## src/rtl/lfsr_gen_if.sv

```systemverilog
// Control and status bundle for lfsr_gen: step/load controls in, state and cycle status out.
// Master drives the controls, slave (the generator) drives the state and status.
interface lfsr_gen_if #(
    parameter int unsigned WIDTH = 4
);
    logic             en;
    logic             load;
    logic [WIDTH-1:0] seed;
    logic             mode;
    logic [WIDTH-1:0] q;
    logic             sout;
    logic             wrap;
    logic [WIDTH-1:0] period;
    logic             lockup;

    modport master (
        output en, load, seed, mode,
        input  q, sout, wrap, period, lockup
    );

    modport slave (
        input  en, load, seed, mode,
        output q, sout, wrap, period, lockup
    );
endinterface

```

## src/rtl/lfsr_gen.sv

```systemverilog
// Parametrised LFSR with run-time Fibonacci/Galois selection, seed load,
// all-zero lock-up recovery and measurement of the sequence period.
module lfsr_gen #(
    parameter int unsigned      WIDTH      = 4,
    parameter logic [WIDTH-1:0] TAPS       = 4'b1100,
    parameter logic [WIDTH-1:0] POLY       = 4'b1001,
    parameter logic [WIDTH-1:0] RESET_SEED = 4'b0001
) (
    input logic        clk,
    input logic        rst,
    lfsr_gen_if.slave  bus
);

    logic [WIDTH-1:0] q_q, q_d;
    logic [WIDTH-1:0] start_q, start_d;
    logic [WIDTH-1:0] cnt_q, cnt_d;
    logic [WIDTH-1:0] period_q, period_d;
    logic             wrap_q, wrap_d;
    logic             lockup_q, lockup_d;

    logic             fib_fb;
    logic [WIDTH-1:0] fib_next;
    logic [WIDTH-1:0] gal_next;
    logic [WIDTH-1:0] step_next;

    always_comb begin
        fib_fb    = ^(q_q & TAPS);
        fib_next  = {q_q[WIDTH-2:0], fib_fb};
        gal_next  = {q_q[WIDTH-2:0], 1'b0} ^ (q_q[WIDTH-1] ? POLY : '0);
        step_next = bus.mode ? gal_next : fib_next;
    end

    always_comb begin
        q_d      = q_q;
        start_d  = start_q;
        cnt_d    = cnt_q;
        period_d = period_q;
        wrap_d   = 1'b0;
        lockup_d = 1'b0;

        if (bus.load) begin
            q_d     = bus.seed;
            start_d = bus.seed;
            cnt_d   = '0;
        end else if (bus.en) begin
            if (q_q == '0) begin
                // All-zero is a fixed point of both forms; restart instead of counting a step.
                q_d      = RESET_SEED;
                start_d  = RESET_SEED;
                cnt_d    = '0;
                lockup_d = 1'b1;
            end else begin
                q_d = step_next;
                if (step_next == start_q) begin
                    wrap_d   = 1'b1;
                    period_d = cnt_q + WIDTH'(1);
                    cnt_d    = '0;
                end else begin
                    cnt_d = cnt_q + WIDTH'(1);
                end
            end
        end
    end

    always_ff @(posedge clk) begin
        if (rst) begin
            q_q      <= RESET_SEED;
            start_q  <= RESET_SEED;
            cnt_q    <= '0;
            period_q <= '0;
            wrap_q   <= 1'b0;
            lockup_q <= 1'b0;
        end else begin
            q_q      <= q_d;
            start_q  <= start_d;
            cnt_q    <= cnt_d;
            period_q <= period_d;
            wrap_q   <= wrap_d;
            lockup_q <= lockup_d;
        end
    end

    assign bus.q      = q_q;
    assign bus.sout   = q_q[WIDTH-1];
    assign bus.wrap   = wrap_q;
    assign bus.period = period_q;
    assign bus.lockup = lockup_q;

endmodule

```

## src/flat_wrapper.sv

```systemverilog
// flat-port wrapper written by rule: the top's interface ports become plain ports
module lfsr_gen_flat 
#(
    parameter int unsigned      WIDTH      = 4,
    parameter logic [WIDTH-1:0] TAPS       = 4'b1100,
    parameter logic [WIDTH-1:0] POLY       = 4'b1001,
    parameter logic [WIDTH-1:0] RESET_SEED = 4'b0001
)
  (clk, rst, bus_en, bus_load, bus_seed, bus_mode, bus_q, bus_sout, bus_wrap, bus_period, bus_lockup);
  lfsr_gen_if #(.WIDTH(WIDTH)) bus_i ();
  input logic clk;
  input logic rst;
  input wire logic [$bits(bus_i.en)-1:0] bus_en;
  input wire logic [$bits(bus_i.load)-1:0] bus_load;
  input wire logic [$bits(bus_i.seed)-1:0] bus_seed;
  input wire logic [$bits(bus_i.mode)-1:0] bus_mode;
  output wire logic [$bits(bus_i.q)-1:0] bus_q;
  output wire logic [$bits(bus_i.sout)-1:0] bus_sout;
  output wire logic [$bits(bus_i.wrap)-1:0] bus_wrap;
  output wire logic [$bits(bus_i.period)-1:0] bus_period;
  output wire logic [$bits(bus_i.lockup)-1:0] bus_lockup;
  assign bus_i.en = bus_en;
  assign bus_i.load = bus_load;
  assign bus_i.seed = bus_seed;
  assign bus_i.mode = bus_mode;
  assign bus_q = bus_i.q;
  assign bus_sout = bus_i.sout;
  assign bus_wrap = bus_i.wrap;
  assign bus_period = bus_i.period;
  assign bus_lockup = bus_i.lockup;
  lfsr_gen #(.WIDTH(WIDTH), .TAPS(TAPS), .POLY(POLY), .RESET_SEED(RESET_SEED)) u_core (.clk(clk), .rst(rst), .bus(bus_i));
endmodule
```

## config.mk

```make
export PLATFORM = asap7
export DESIGN_NAME = lfsr_gen_flat
export DESIGN_NICKNAME = d
export VERILOG_FILES = /design/src/rtl/lfsr_gen_if.sv /design/src/rtl/lfsr_gen.sv /design/src/flat_wrapper.sv
export SDC_FILE = /design/constraint.sdc
export NUM_CORES = 1
export LEC_CHECK = 0
export BUFFER_PORTS_ARGS = -buffer_cell BUFx2_ASAP7_75t_R
export CAP_MARGIN = 20
export CORE_MARGIN = 3
export CORE_UTILIZATION = 38
export CORNER = TC
export DETAILED_ROUTE_END_ITERATION = 10
export SLEW_MARGIN = 20
export SYNTH_ARGS = -nofsm -noshare
export SYNTH_HDL_FRONTEND = slang
export SYNTH_SLANG_ARGS = --single-unit
```

## constraint.sdc

```tcl
# times in ps, capacitances in fF
create_clock -name clk -period 660 [get_ports clk]
set_input_delay 66 -clock clk [delete_from_list [all_inputs] [get_ports clk]]
set_output_delay 66 -clock clk [all_outputs]
set_load 2 [all_outputs]
```

==> flow_metrics.py, run 1 <==
metrics = {
    "floorplan": {
        "fp.dieH_um": 12.4,
        "dieArea_sq_um": 154,
        "rows": 22,
        "initial_utilization_pct": 41.1,
        "core_region_area_sq_um": 37.8,
        "io_pins": 20,
        "die_x_um": 12.4,
    },
    "final_layout": {
        "drive_above_1_share_pct": 42.3,
        "multi_input_area_sq_um": 8.86,
        "diodes": 0,
        "ff_latch_area_sq_um": 5.25,
        "fillers": 200,
        "final_nets": 152,
        "layout_commonest_cell": "BUFx2",
        "area_growth_pct": 15.5,
        "final_cell_mix": "22 x BUFx2, 18 x INVx1, 18 x NOR2x1, 18 x DFFHQNx1, 9 x AO21x1",
        "design_area_sq_um": 18.0,
    },
    "placed_design": {
        "gp_congestion": 0.495,
        "place_area_sq_um": 17.7,
        "dpl.hpwl_um": 239,
        "portBuffers": 19,
    },
    "clock_network": {
        "cts-root-buf": "BUFx2",
        "cts_setup_buffers": 0,
        "cts-hold-fix-buffers": 0,
        "numCtsBuffers": 3,
        "cts.path.max_buffers": 2,
        "clock-sinks": 18,
        "clk_pin_slew_ps": 32,
        "cts_tree": "built",
        "clk_latency_ps": 46,
        "htree_levels": 1,
        "cts_resized": 0,
    },
    "power_and_ir_drop": {
        "powerDensity_nw_per_um2": 3730,
        "irDropWorstVdd_v": 0.000859,
        "switching_share_pct": 29.1,
        "p_int_uw": 47.6,
        "power_frac_clock_pct": 26.3,
        "seq_power_share_pct": 52.1,
        "p_sw_uw": 19.6,
        "p_leak_nw": 15.0,
        "combinationalPowerShare_pct": 21.6,
    },
    "critical_path": {
        "crit_family": "simple AND/OR/NAND/NOR gates",
        "cp_max_fo": 11,
        "cp_num_cells": 4,
        "endpoint": "u_core.bus.period[1]",
        "cpMostUsedCell": "OA211x2",
        "cp_cell_sequence": "OA211x2 > OR5x1 > OR4x1 > OA211x2",
        "crit_buf_inv": 0,
        "r2r_end": "u_core.bus.period[1]",
        "endpoint_kind": "flop",
        "cp_slowest_cell": "DFFHQNx1",
        "critPathLaunchType": "flop",
        "critPathMaxStageDelay_ps": 84,
        "reg2reg_slack_ps": 355,
        "crit_start": "u_core.bus.q[2]",
        "critical_path_class": "flop to flop",
        "r2r_start": "u_core.bus.q[2]",
        "reg2regPathDepth": 4,
        "worstPathArrival_ps": 349,
        "worstPathRequired_ps": 704,
    },
    "logic_synthesis": {
        "yosys_register_bits": 18,
        "syn_nets": 135,
        "yosys.cell_types.count": 24,
        "ys_warn_count": 1,
        "yosysSeqAreaShare_pct": 33.7,
        "avgSynthCellArea_sq_um": 0.124,
        "synth_area_leader_cell": "DFFHQNx1",
        "yosys.area.top_type_share_pct": 33.7,
        "syn-instance-count": 126,
        "netlist_top_cells_area": "DFFHQNx1 34%, NOR2x1 10%, OA211x2 6.0%, OA21x2 5.2%, AO21x1 5.1%",
        "syn_area_sq_um": 15.6,
    },
    "route": {
        "vias_per_cell": 5.76,
        "drtIter0Drc": 4,
        "ant_nets": 0,
        "drcViolationCount": 0,
        "m4_length_um": 37,
        "drtPass1Iterations": 2,
        "wl_per_cell_um": 1.59,
        "finalWirelength_um": 296,
        "wl_m3_um": 123,
        "routedLengthm2_um": 116,
        "dr_total_vias": 1071,
    },
    "timing": {
        "drv_slew": 0,
        "max_freq_mhz": 3280,
        "setup_viol": 0,
        "fin_crit_sh_pct": 46.3,
        "tightestPinTransition_ps": 84.9,
        "slew_headroom_pct": 73.5,
        "period_needed_ps": 305,
        "rsz0062_at_grt": "false",
        "hold_violations": 0,
        "fin_tns_setup_ps": 0,
        "skew_ps": 4.04,
    },
    "job": {
        "max_cap_viol_count": 0,
    },
    "outcome": {
        "outcome": "completed",
    },
    "global_routing": {
        "grt_pass1_vias": 1011,
        "grt_pass1_wl_um": 470,
        "grt_max_degree": 15,
        "overflow": 0,
        "grt_usage_pct": 2.40,
    },
    "hold_path": {
        "hold_path.class": "input pin to flop",
    },
}
-- cell families after synthesis --
kind of cell	share of synthesized area, %
xor gates and xnor gates	7.21
buffers and inverters	9.36
DFF	33.7
and+or+nand+nor	26.0
AOI/OAI and AO/OA	23.7
-- final cells by class --
class / instances / share of cell area, %
multi-input cells: 82 / 49.3
flip-flops and latches: 18 / 29.2
clock buffers: 4 / 1.86
repair buffers: 19 / 7.70
well taps: 44 / 7.13
inverters: 19 / 4.86
-- Yosys cell counts (all sizes together) --
cell type and n:
NOR3 1, NOR2 18, OA22 1, OR5 1
AO32 1, OR2 2, AND3 1, OA21 8
AO31 1, INV 19, XOR2 4, OR3 3
AO21 9, AND4 5, OR4 2, OA31 3
BUF 7, OA211 8, DFFHQN 18, NAND2 5
AND2 6, XNOR2 3
-- through the flow --
stage	setup slack, ps	total power, mW	cells	hold WS (ps)	util (%)
2_1_floorplan	379	0.0491	126	71.9	-
3_3_place_gp	360	0.0510	182	73.4	46.6
5_1_grt	351	0.0695	186	48.7	47.5
6_report	355	0.0672	186	49.2	47.5
3_5_place_dp	357	0.0510	182	73.8	46.6
4_1_cts	357	0.0679	186	49.3	47.5
-- flip-flops by register name, indices dropped and copies added (netlist names) --
name,count
u_core.bus.wrap,1
u_core.bus.period,4
u_core.start_q,4
u_core.cnt_q,4
u_core.bus.q,4
u_core.bus.lockup,1
-- worst min path at each step --
stage / depth (start not counted) / slack [ps] / end / startpoint
global route: 2 / 49 / u_core.bus.q[1] / rst
detailed placement: 2 / 74 / u_core.start_q[1] / u_core.start_q[1]
finish: 2 / 49 / u_core.start_q[1] / rst
floorplan: 2 / 72 / u_core.start_q[1] / u_core.start_q[1]
CTS: 2 / 49 / u_core.bus.q[2] / rst
global placement: 2 / 73 / u_core.start_q[2] / u_core.start_q[2]
-- worst register-to-register path, stage by stage, from the launching register on --
cell      delay [ps]
DFFHQNx1          84
OA211x2           56
OR5x1             79
OR4x1             48
OA211x2           36
-- per-layer routing --
layer	part of all wire (%)	up-vias	GRT usage, %
M4	13	13	1.73
M7	0	-	0
M1	-	451	-
M5	6.4	0	1.28
M3	42	54	4.10
M2	39	553	4.80
M6	0	0	0
-- power by group through the flow --
stage | Combinational (mW) | Sequential (mW) | Clock [mW]
after floorplan | 0.0132 | 0.0360 | 0
after global placement | 0.0146 | 0.0364 | 0
after detailed placement | 0.0146 | 0.0364 | 0
after CTS | 0.0147 | 0.0350 | 0.0183
after global routing | 0.0153 | 0.0351 | 0.0191
final | 0.0145 | 0.0350 | 0.0176
Note: power is estimated with default switching activity, not from simulation.
==> run 2: changes to the inputs <==
- clock period: 660 -> 320 ps (I/O delays scaled with it)
==> flow_metrics.py, run 2 (synthesis results as in run 1) <==
metrics = {
    "outcome": {
        "outcome": "completed",
    },
    "final_layout": {
        "design_area_sq_um": 18.0,
        "diodes": 0,
        "layout_commonest_cell": "BUFx2",
        "final_nets": 152,
        "final_cell_mix": "22 x BUFx2, 18 x INVx1, 18 x NOR2x1, 18 x DFFHQNx1, 9 x AO21x1",
        "area_growth_pct": 15.5,
        "instances_no_fill": 186,
        "fin_util_pct": 47.5,
        "drive_above_1_share_pct": 42.3,
    },
    "power_and_ir_drop": {
        "irDropWorstVdd_v": 0.00164,
        "combinationalPowerShare_pct": 21.8,
        "seq_power_share_pct": 52.0,
        "p_int_uw": 98.1,
        "powerDensity_nw_per_um2": 7710,
        "fin_total_pwr_uw": 139,
        "switching_share_pct": 29.3,
        "p_sw_uw": 40.6,
        "p_leak_nw": 15.0,
        "power_frac_clock_pct": 26.2,
    },
    "job": {
        "max_cap_viol_count": 0,
    },
    "floorplan": {
        "fp.dieH_um": 12.4,
        "core_region_area_sq_um": 37.8,
        "rows": 22,
        "io_pins": 20,
        "die_x_um": 12.4,
        "initial_utilization_pct": 41.1,
        "dieArea_sq_um": 154,
    },
    "critical_path": {
        "critical_path_class": "flop to flop",
        "cp_slowest_cell": "DFFHQNx1",
        "critPathMaxStageDelay_ps": 86,
        "worstPathRequired_ps": 364,
        "crit_family": "simple AND/OR/NAND/NOR gates",
        "endpoint_kind": "flop",
        "cp_max_fo": 11,
        "crit_buf_inv": 1,
        "cpMostUsedCell": "OA211x2",
        "critPathLaunchType": "flop",
        "cp_cell_sequence": "INVx4 > OA211x2 > OR5x1 > OR4x1 > OA211x2",
        "worstPathArrival_ps": 349,
    },
    "placed_design": {
        "gp_congestion": 0.476,
        "portBuffers": 19,
        "dp_slack_ps": 20.5,
        "place_area_sq_um": 17.7,
        "dpl.hpwl_um": 245,
        "dp.cells": 182,
    },
    "route": {
        "vias_per_cell": 5.75,
        "finalWirelength_um": 309,
        "dr_total_vias": 1069,
        "drtPass1Iterations": 2,
        "ant_nets": 0,
        "wl_per_cell_um": 1.66,
        "drcViolationCount": 0,
        "drtIter0Drc": 13,
    },
    "timing": {
        "slew_headroom_pct": 73.5,
        "tightestPinTransition_ps": 85.0,
        "worst_slack_ps": 14.8,
        "hold_violations": 0,
        "hold_slack_ps": 16.8,
        "fin_tns_setup_ps": 0,
        "rsz0062_at_grt": "false",
        "skew_ps": 3.50,
        "drv_slew": 0,
        "setup_viol": 0,
        "fin_crit_sh_pct": 95.4,
        "max_freq_mhz": 3280,
        "period_needed_ps": 305,
    },
    "global_routing": {
        "grt_max_degree": 15,
        "overflow": 0,
        "grt_pass1_wl_um": 493,
        "grt_pass1_vias": 1017,
        "grt_usage_pct": 2.52,
    },
    "clock_network": {
        "cts-hold-fix-buffers": 0,
        "numCtsBuffers": 3,
        "htree_levels": 1,
        "cts_setup_buffers": 0,
        "clk_latency_ps": 46,
        "clock-sinks": 18,
        "clk_pin_slew_ps": 32,
        "cts_resized": 0,
        "cts.path.max_buffers": 2,
        "cts-root-buf": "BUFx2",
        "cts_tree": "built",
    },
    "hold_path": {
        "hold_path.class": "input pin to flop",
    },
}
## run 2: cell counts in the layout (fill, tap and decap cells not counted)
No cell type changed its count.
## run 2: layout make-up
type                    instances  area [sq um]
fillers                       201          19.9
multi-input cells              82          8.86
flip-flops and latches         18          5.25
repair buffers                 19          1.39
well taps                      44          1.28
inverters                      19         0.875
clock buffers                   4         0.335
## run 2: final timing paths
check | startpoint | end | slack (ps) | cells past startpoint
setup / recovery | u_core.bus.q[2] | u_core.bus.period[1] | 15 | 5
setup reg to reg | u_core.bus.q[2] | u_core.bus.period[1] | 15 | 5
hold / removal | rst | u_core.bus.q[1] | 17 | 2
hold reg to reg | u_core.start_q[1] | u_core.start_q[1] | 73 | 2
## run 2: power by group through the flow
stage          Combinational, mW  Sequential, mW  Clock [mW]
2_1_floorplan             0.0271          0.0742           0
3_3_place_gp              0.0301          0.0750           0
3_5_place_dp              0.0303          0.0751           0
4_1_cts                   0.0304          0.0722      0.0376
5_1_grt                   0.0317          0.0724      0.0394
6_report                  0.0302          0.0722      0.0364
## run 2: worst reg2reg max path, stage by stage, from the launching register on
cell	delay, ps
DFFHQNx1	86
INVx4	14
OA211x2	38
OR5x1	81
OR4x1	49
OA211x2	36
## run 2: layer usage
metal | vias up | wire length, um | global-route usage [%]
M1 | 451 | - | -
M2 | 561 | 120 | 5.10
M3 | 45 | 132 | 4.30
M4 | 12 | 40 | 2.12
M5 | 0 | 15 | 0.984
M6 | 0 | 0 | 0
M7 | - | 0 | 0
==> run 3: changes to the inputs <==
- CELL_PAD_IN_SITES_DETAIL_PLACEMENT: not set -> 0
- CELL_PAD_IN_SITES_GLOBAL_PLACEMENT: not set -> 2
- CORE_UTILIZATION: 38 -> 35
- PLACE_DENSITY_LB_ADDON: not set -> 0.1
==> flow_metrics.py, run 3 (synthesis results as in run 1) <==
metrics = {
    "critical_path": {
        "reg2reg_slack_ps": 21,
        "cp_cell_sequence": "INVx1 > AND4x1 > OR5x1 > OR4x1 > OA211x2",
        "critPathMaxStageDelay_ps": 82,
        "worstPathArrival_ps": 344,
        "worstPathRequired_ps": 365,
        "r2r_start": "u_core.bus.q[3]",
        "critical_path_class": "flop to flop",
        "cp_max_fo": 11,
        "cp_slowest_cell": "OR5x1",
        "crit_buf_inv": 1,
        "crit_family": "simple AND/OR/NAND/NOR gates",
        "critPathLaunchType": "flop",
        "r2r_end": "u_core.bus.period[0]",
        "crit_start": "u_core.bus.q[3]",
        "reg2regPathDepth": 5,
        "endpoint_kind": "flop",
    },
    "global_routing": {
        "grt_usage_pct": 2.43,
        "grt_pass1_wl_um": 505,
        "grt_pass1_vias": 997,
        "grt_max_degree": 15,
        "overflow": 0,
    },
    "timing": {
        "hold_violations": 0,
        "drv_slew": 0,
        "period_needed_ps": 299,
        "slew_headroom_pct": 71.7,
        "setup_viol": 0,
        "fin_tns_setup_ps": 0,
        "tightestPinTransition_ps": 90.5,
        "rsz0062_at_grt": "false",
        "fin_crit_sh_pct": 93.5,
        "max_freq_mhz": 3340,
        "skew_ps": 3.67,
    },
    "clock_network": {
        "htree_levels": 1,
        "clk_pin_slew_ps": 33,
        "cts_setup_buffers": 0,
        "numCtsBuffers": 3,
        "cts-hold-fix-buffers": 0,
        "cts.path.max_buffers": 2,
        "cts_tree": "built",
        "clock-sinks": 18,
        "cts-root-buf": "BUFx2",
        "clk_latency_ps": 46,
        "cts_resized": 0,
    },
    "floorplan": {
        "io_pins": 20,
        "initial_utilization_pct": 37.8,
        "core_region_area_sq_um": 41.2,
        "rows": 23,
        "fp.dieH_um": 12.7,
        "die_x_um": 12.7,
        "dieArea_sq_um": 161,
    },
    "outcome": {
        "outcome": "completed",
    },
    "final_layout": {
        "layout_commonest_cell": "BUFx2",
        "fillers": 227,
        "final_nets": 153,
        "instances_no_fill": 189,
        "final_cell_mix": "22 x BUFx2, 18 x INVx1, 18 x NOR2x1, 18 x DFFHQNx1, 9 x AO21x1",
        "diodes": 0,
        "fin_util_pct": 44.0,
        "area_growth_pct": 16.5,
        "drive_above_1_share_pct": 42.7,
    },
    "hold_path": {
        "min_from": "rst",
        "hold_end": "u_core.start_q[1]",
        "hold_path.class": "input pin to flop",
        "worstHoldPathCells": 2,
    },
    "placed_design": {
        "gp_congestion": 0.485,
        "dpl.hpwl_um": 252,
        "portBuffers": 19,
        "dp.cells": 185,
    },
    "route": {
        "finalWirelength_um": 321,
        "ant_nets": 0,
        "vias_per_cell": 5.61,
        "drcViolationCount": 0,
        "wl_per_cell_um": 1.70,
        "drtIter0Drc": 26,
        "dr_total_vias": 1061,
        "drtPass1Iterations": 2,
    },
    "power_and_ir_drop": {
        "powerDensity_nw_per_um2": 7700,
        "fin_total_pwr_uw": 140,
        "p_leak_nw": 15.1,
        "irDropWorstVdd_v": 0.00220,
    },
    "job": {
        "max_cap_viol_count": 0,
    },
}
run 3: how the worst max path moves through the flow:
stage / to / slack [ps] / cells past startpoint
final: u_core.bus.period[0] / 21 / 5
after global routing: u_core.bus.period[0] / 14 / 5
after CTS: u_core.bus.period[0] / 22 / 5
after detailed placement: u_core.bus.period[0] / 27 / 5
after global placement: u_core.bus.period[1] / 34 / 5
after floorplan: u_core.bus.period[1] / 39 / 6
run 3: area by class of cell:
class,instances,area [sq um],share of cell area [%]
repair buffers,20,1.47,8.12
inverters,19,0.875,4.82
well taps,46,1.34,7.40
clock buffers,4,0.335,1.85
multi-input cells,82,8.86,48.9
flip-flops and latches,18,5.25,28.9
run 3: metrics by stage:
| step | hold WS [ps] | cell area [sq um] | setup WS, ps |
|---|---|---|---|
| final | 16.6 | 18.1 | 20.7 |
| after global routing | 16.2 | 18.1 | 14.3 |
| after CTS | 16.8 | 18.1 | 22.3 |
| after detailed placement | 72.9 | 17.8 | 26.5 |
| after global placement | 72.6 | 17.8 | 34.3 |
| after floorplan | 54.4 | 15.6 | 38.8 |
run 3: power breakdown:
part / internal [mW] / switching, mW
Sequential: 0.0688 / 0.00304
Combinational: 0.0142 / 0.0167
Clock: 0.0154 / 0.0216
run 3: routing by layer:
metal  part of all wire [%]  routed length, um  track usage [%]
M2                       44                142             5.40
M3                       39                126             3.87
M4                       11                 35             1.68
M5                      4.7                 15             1.07
M6                        0                  0                0
M7                        0                  0                0
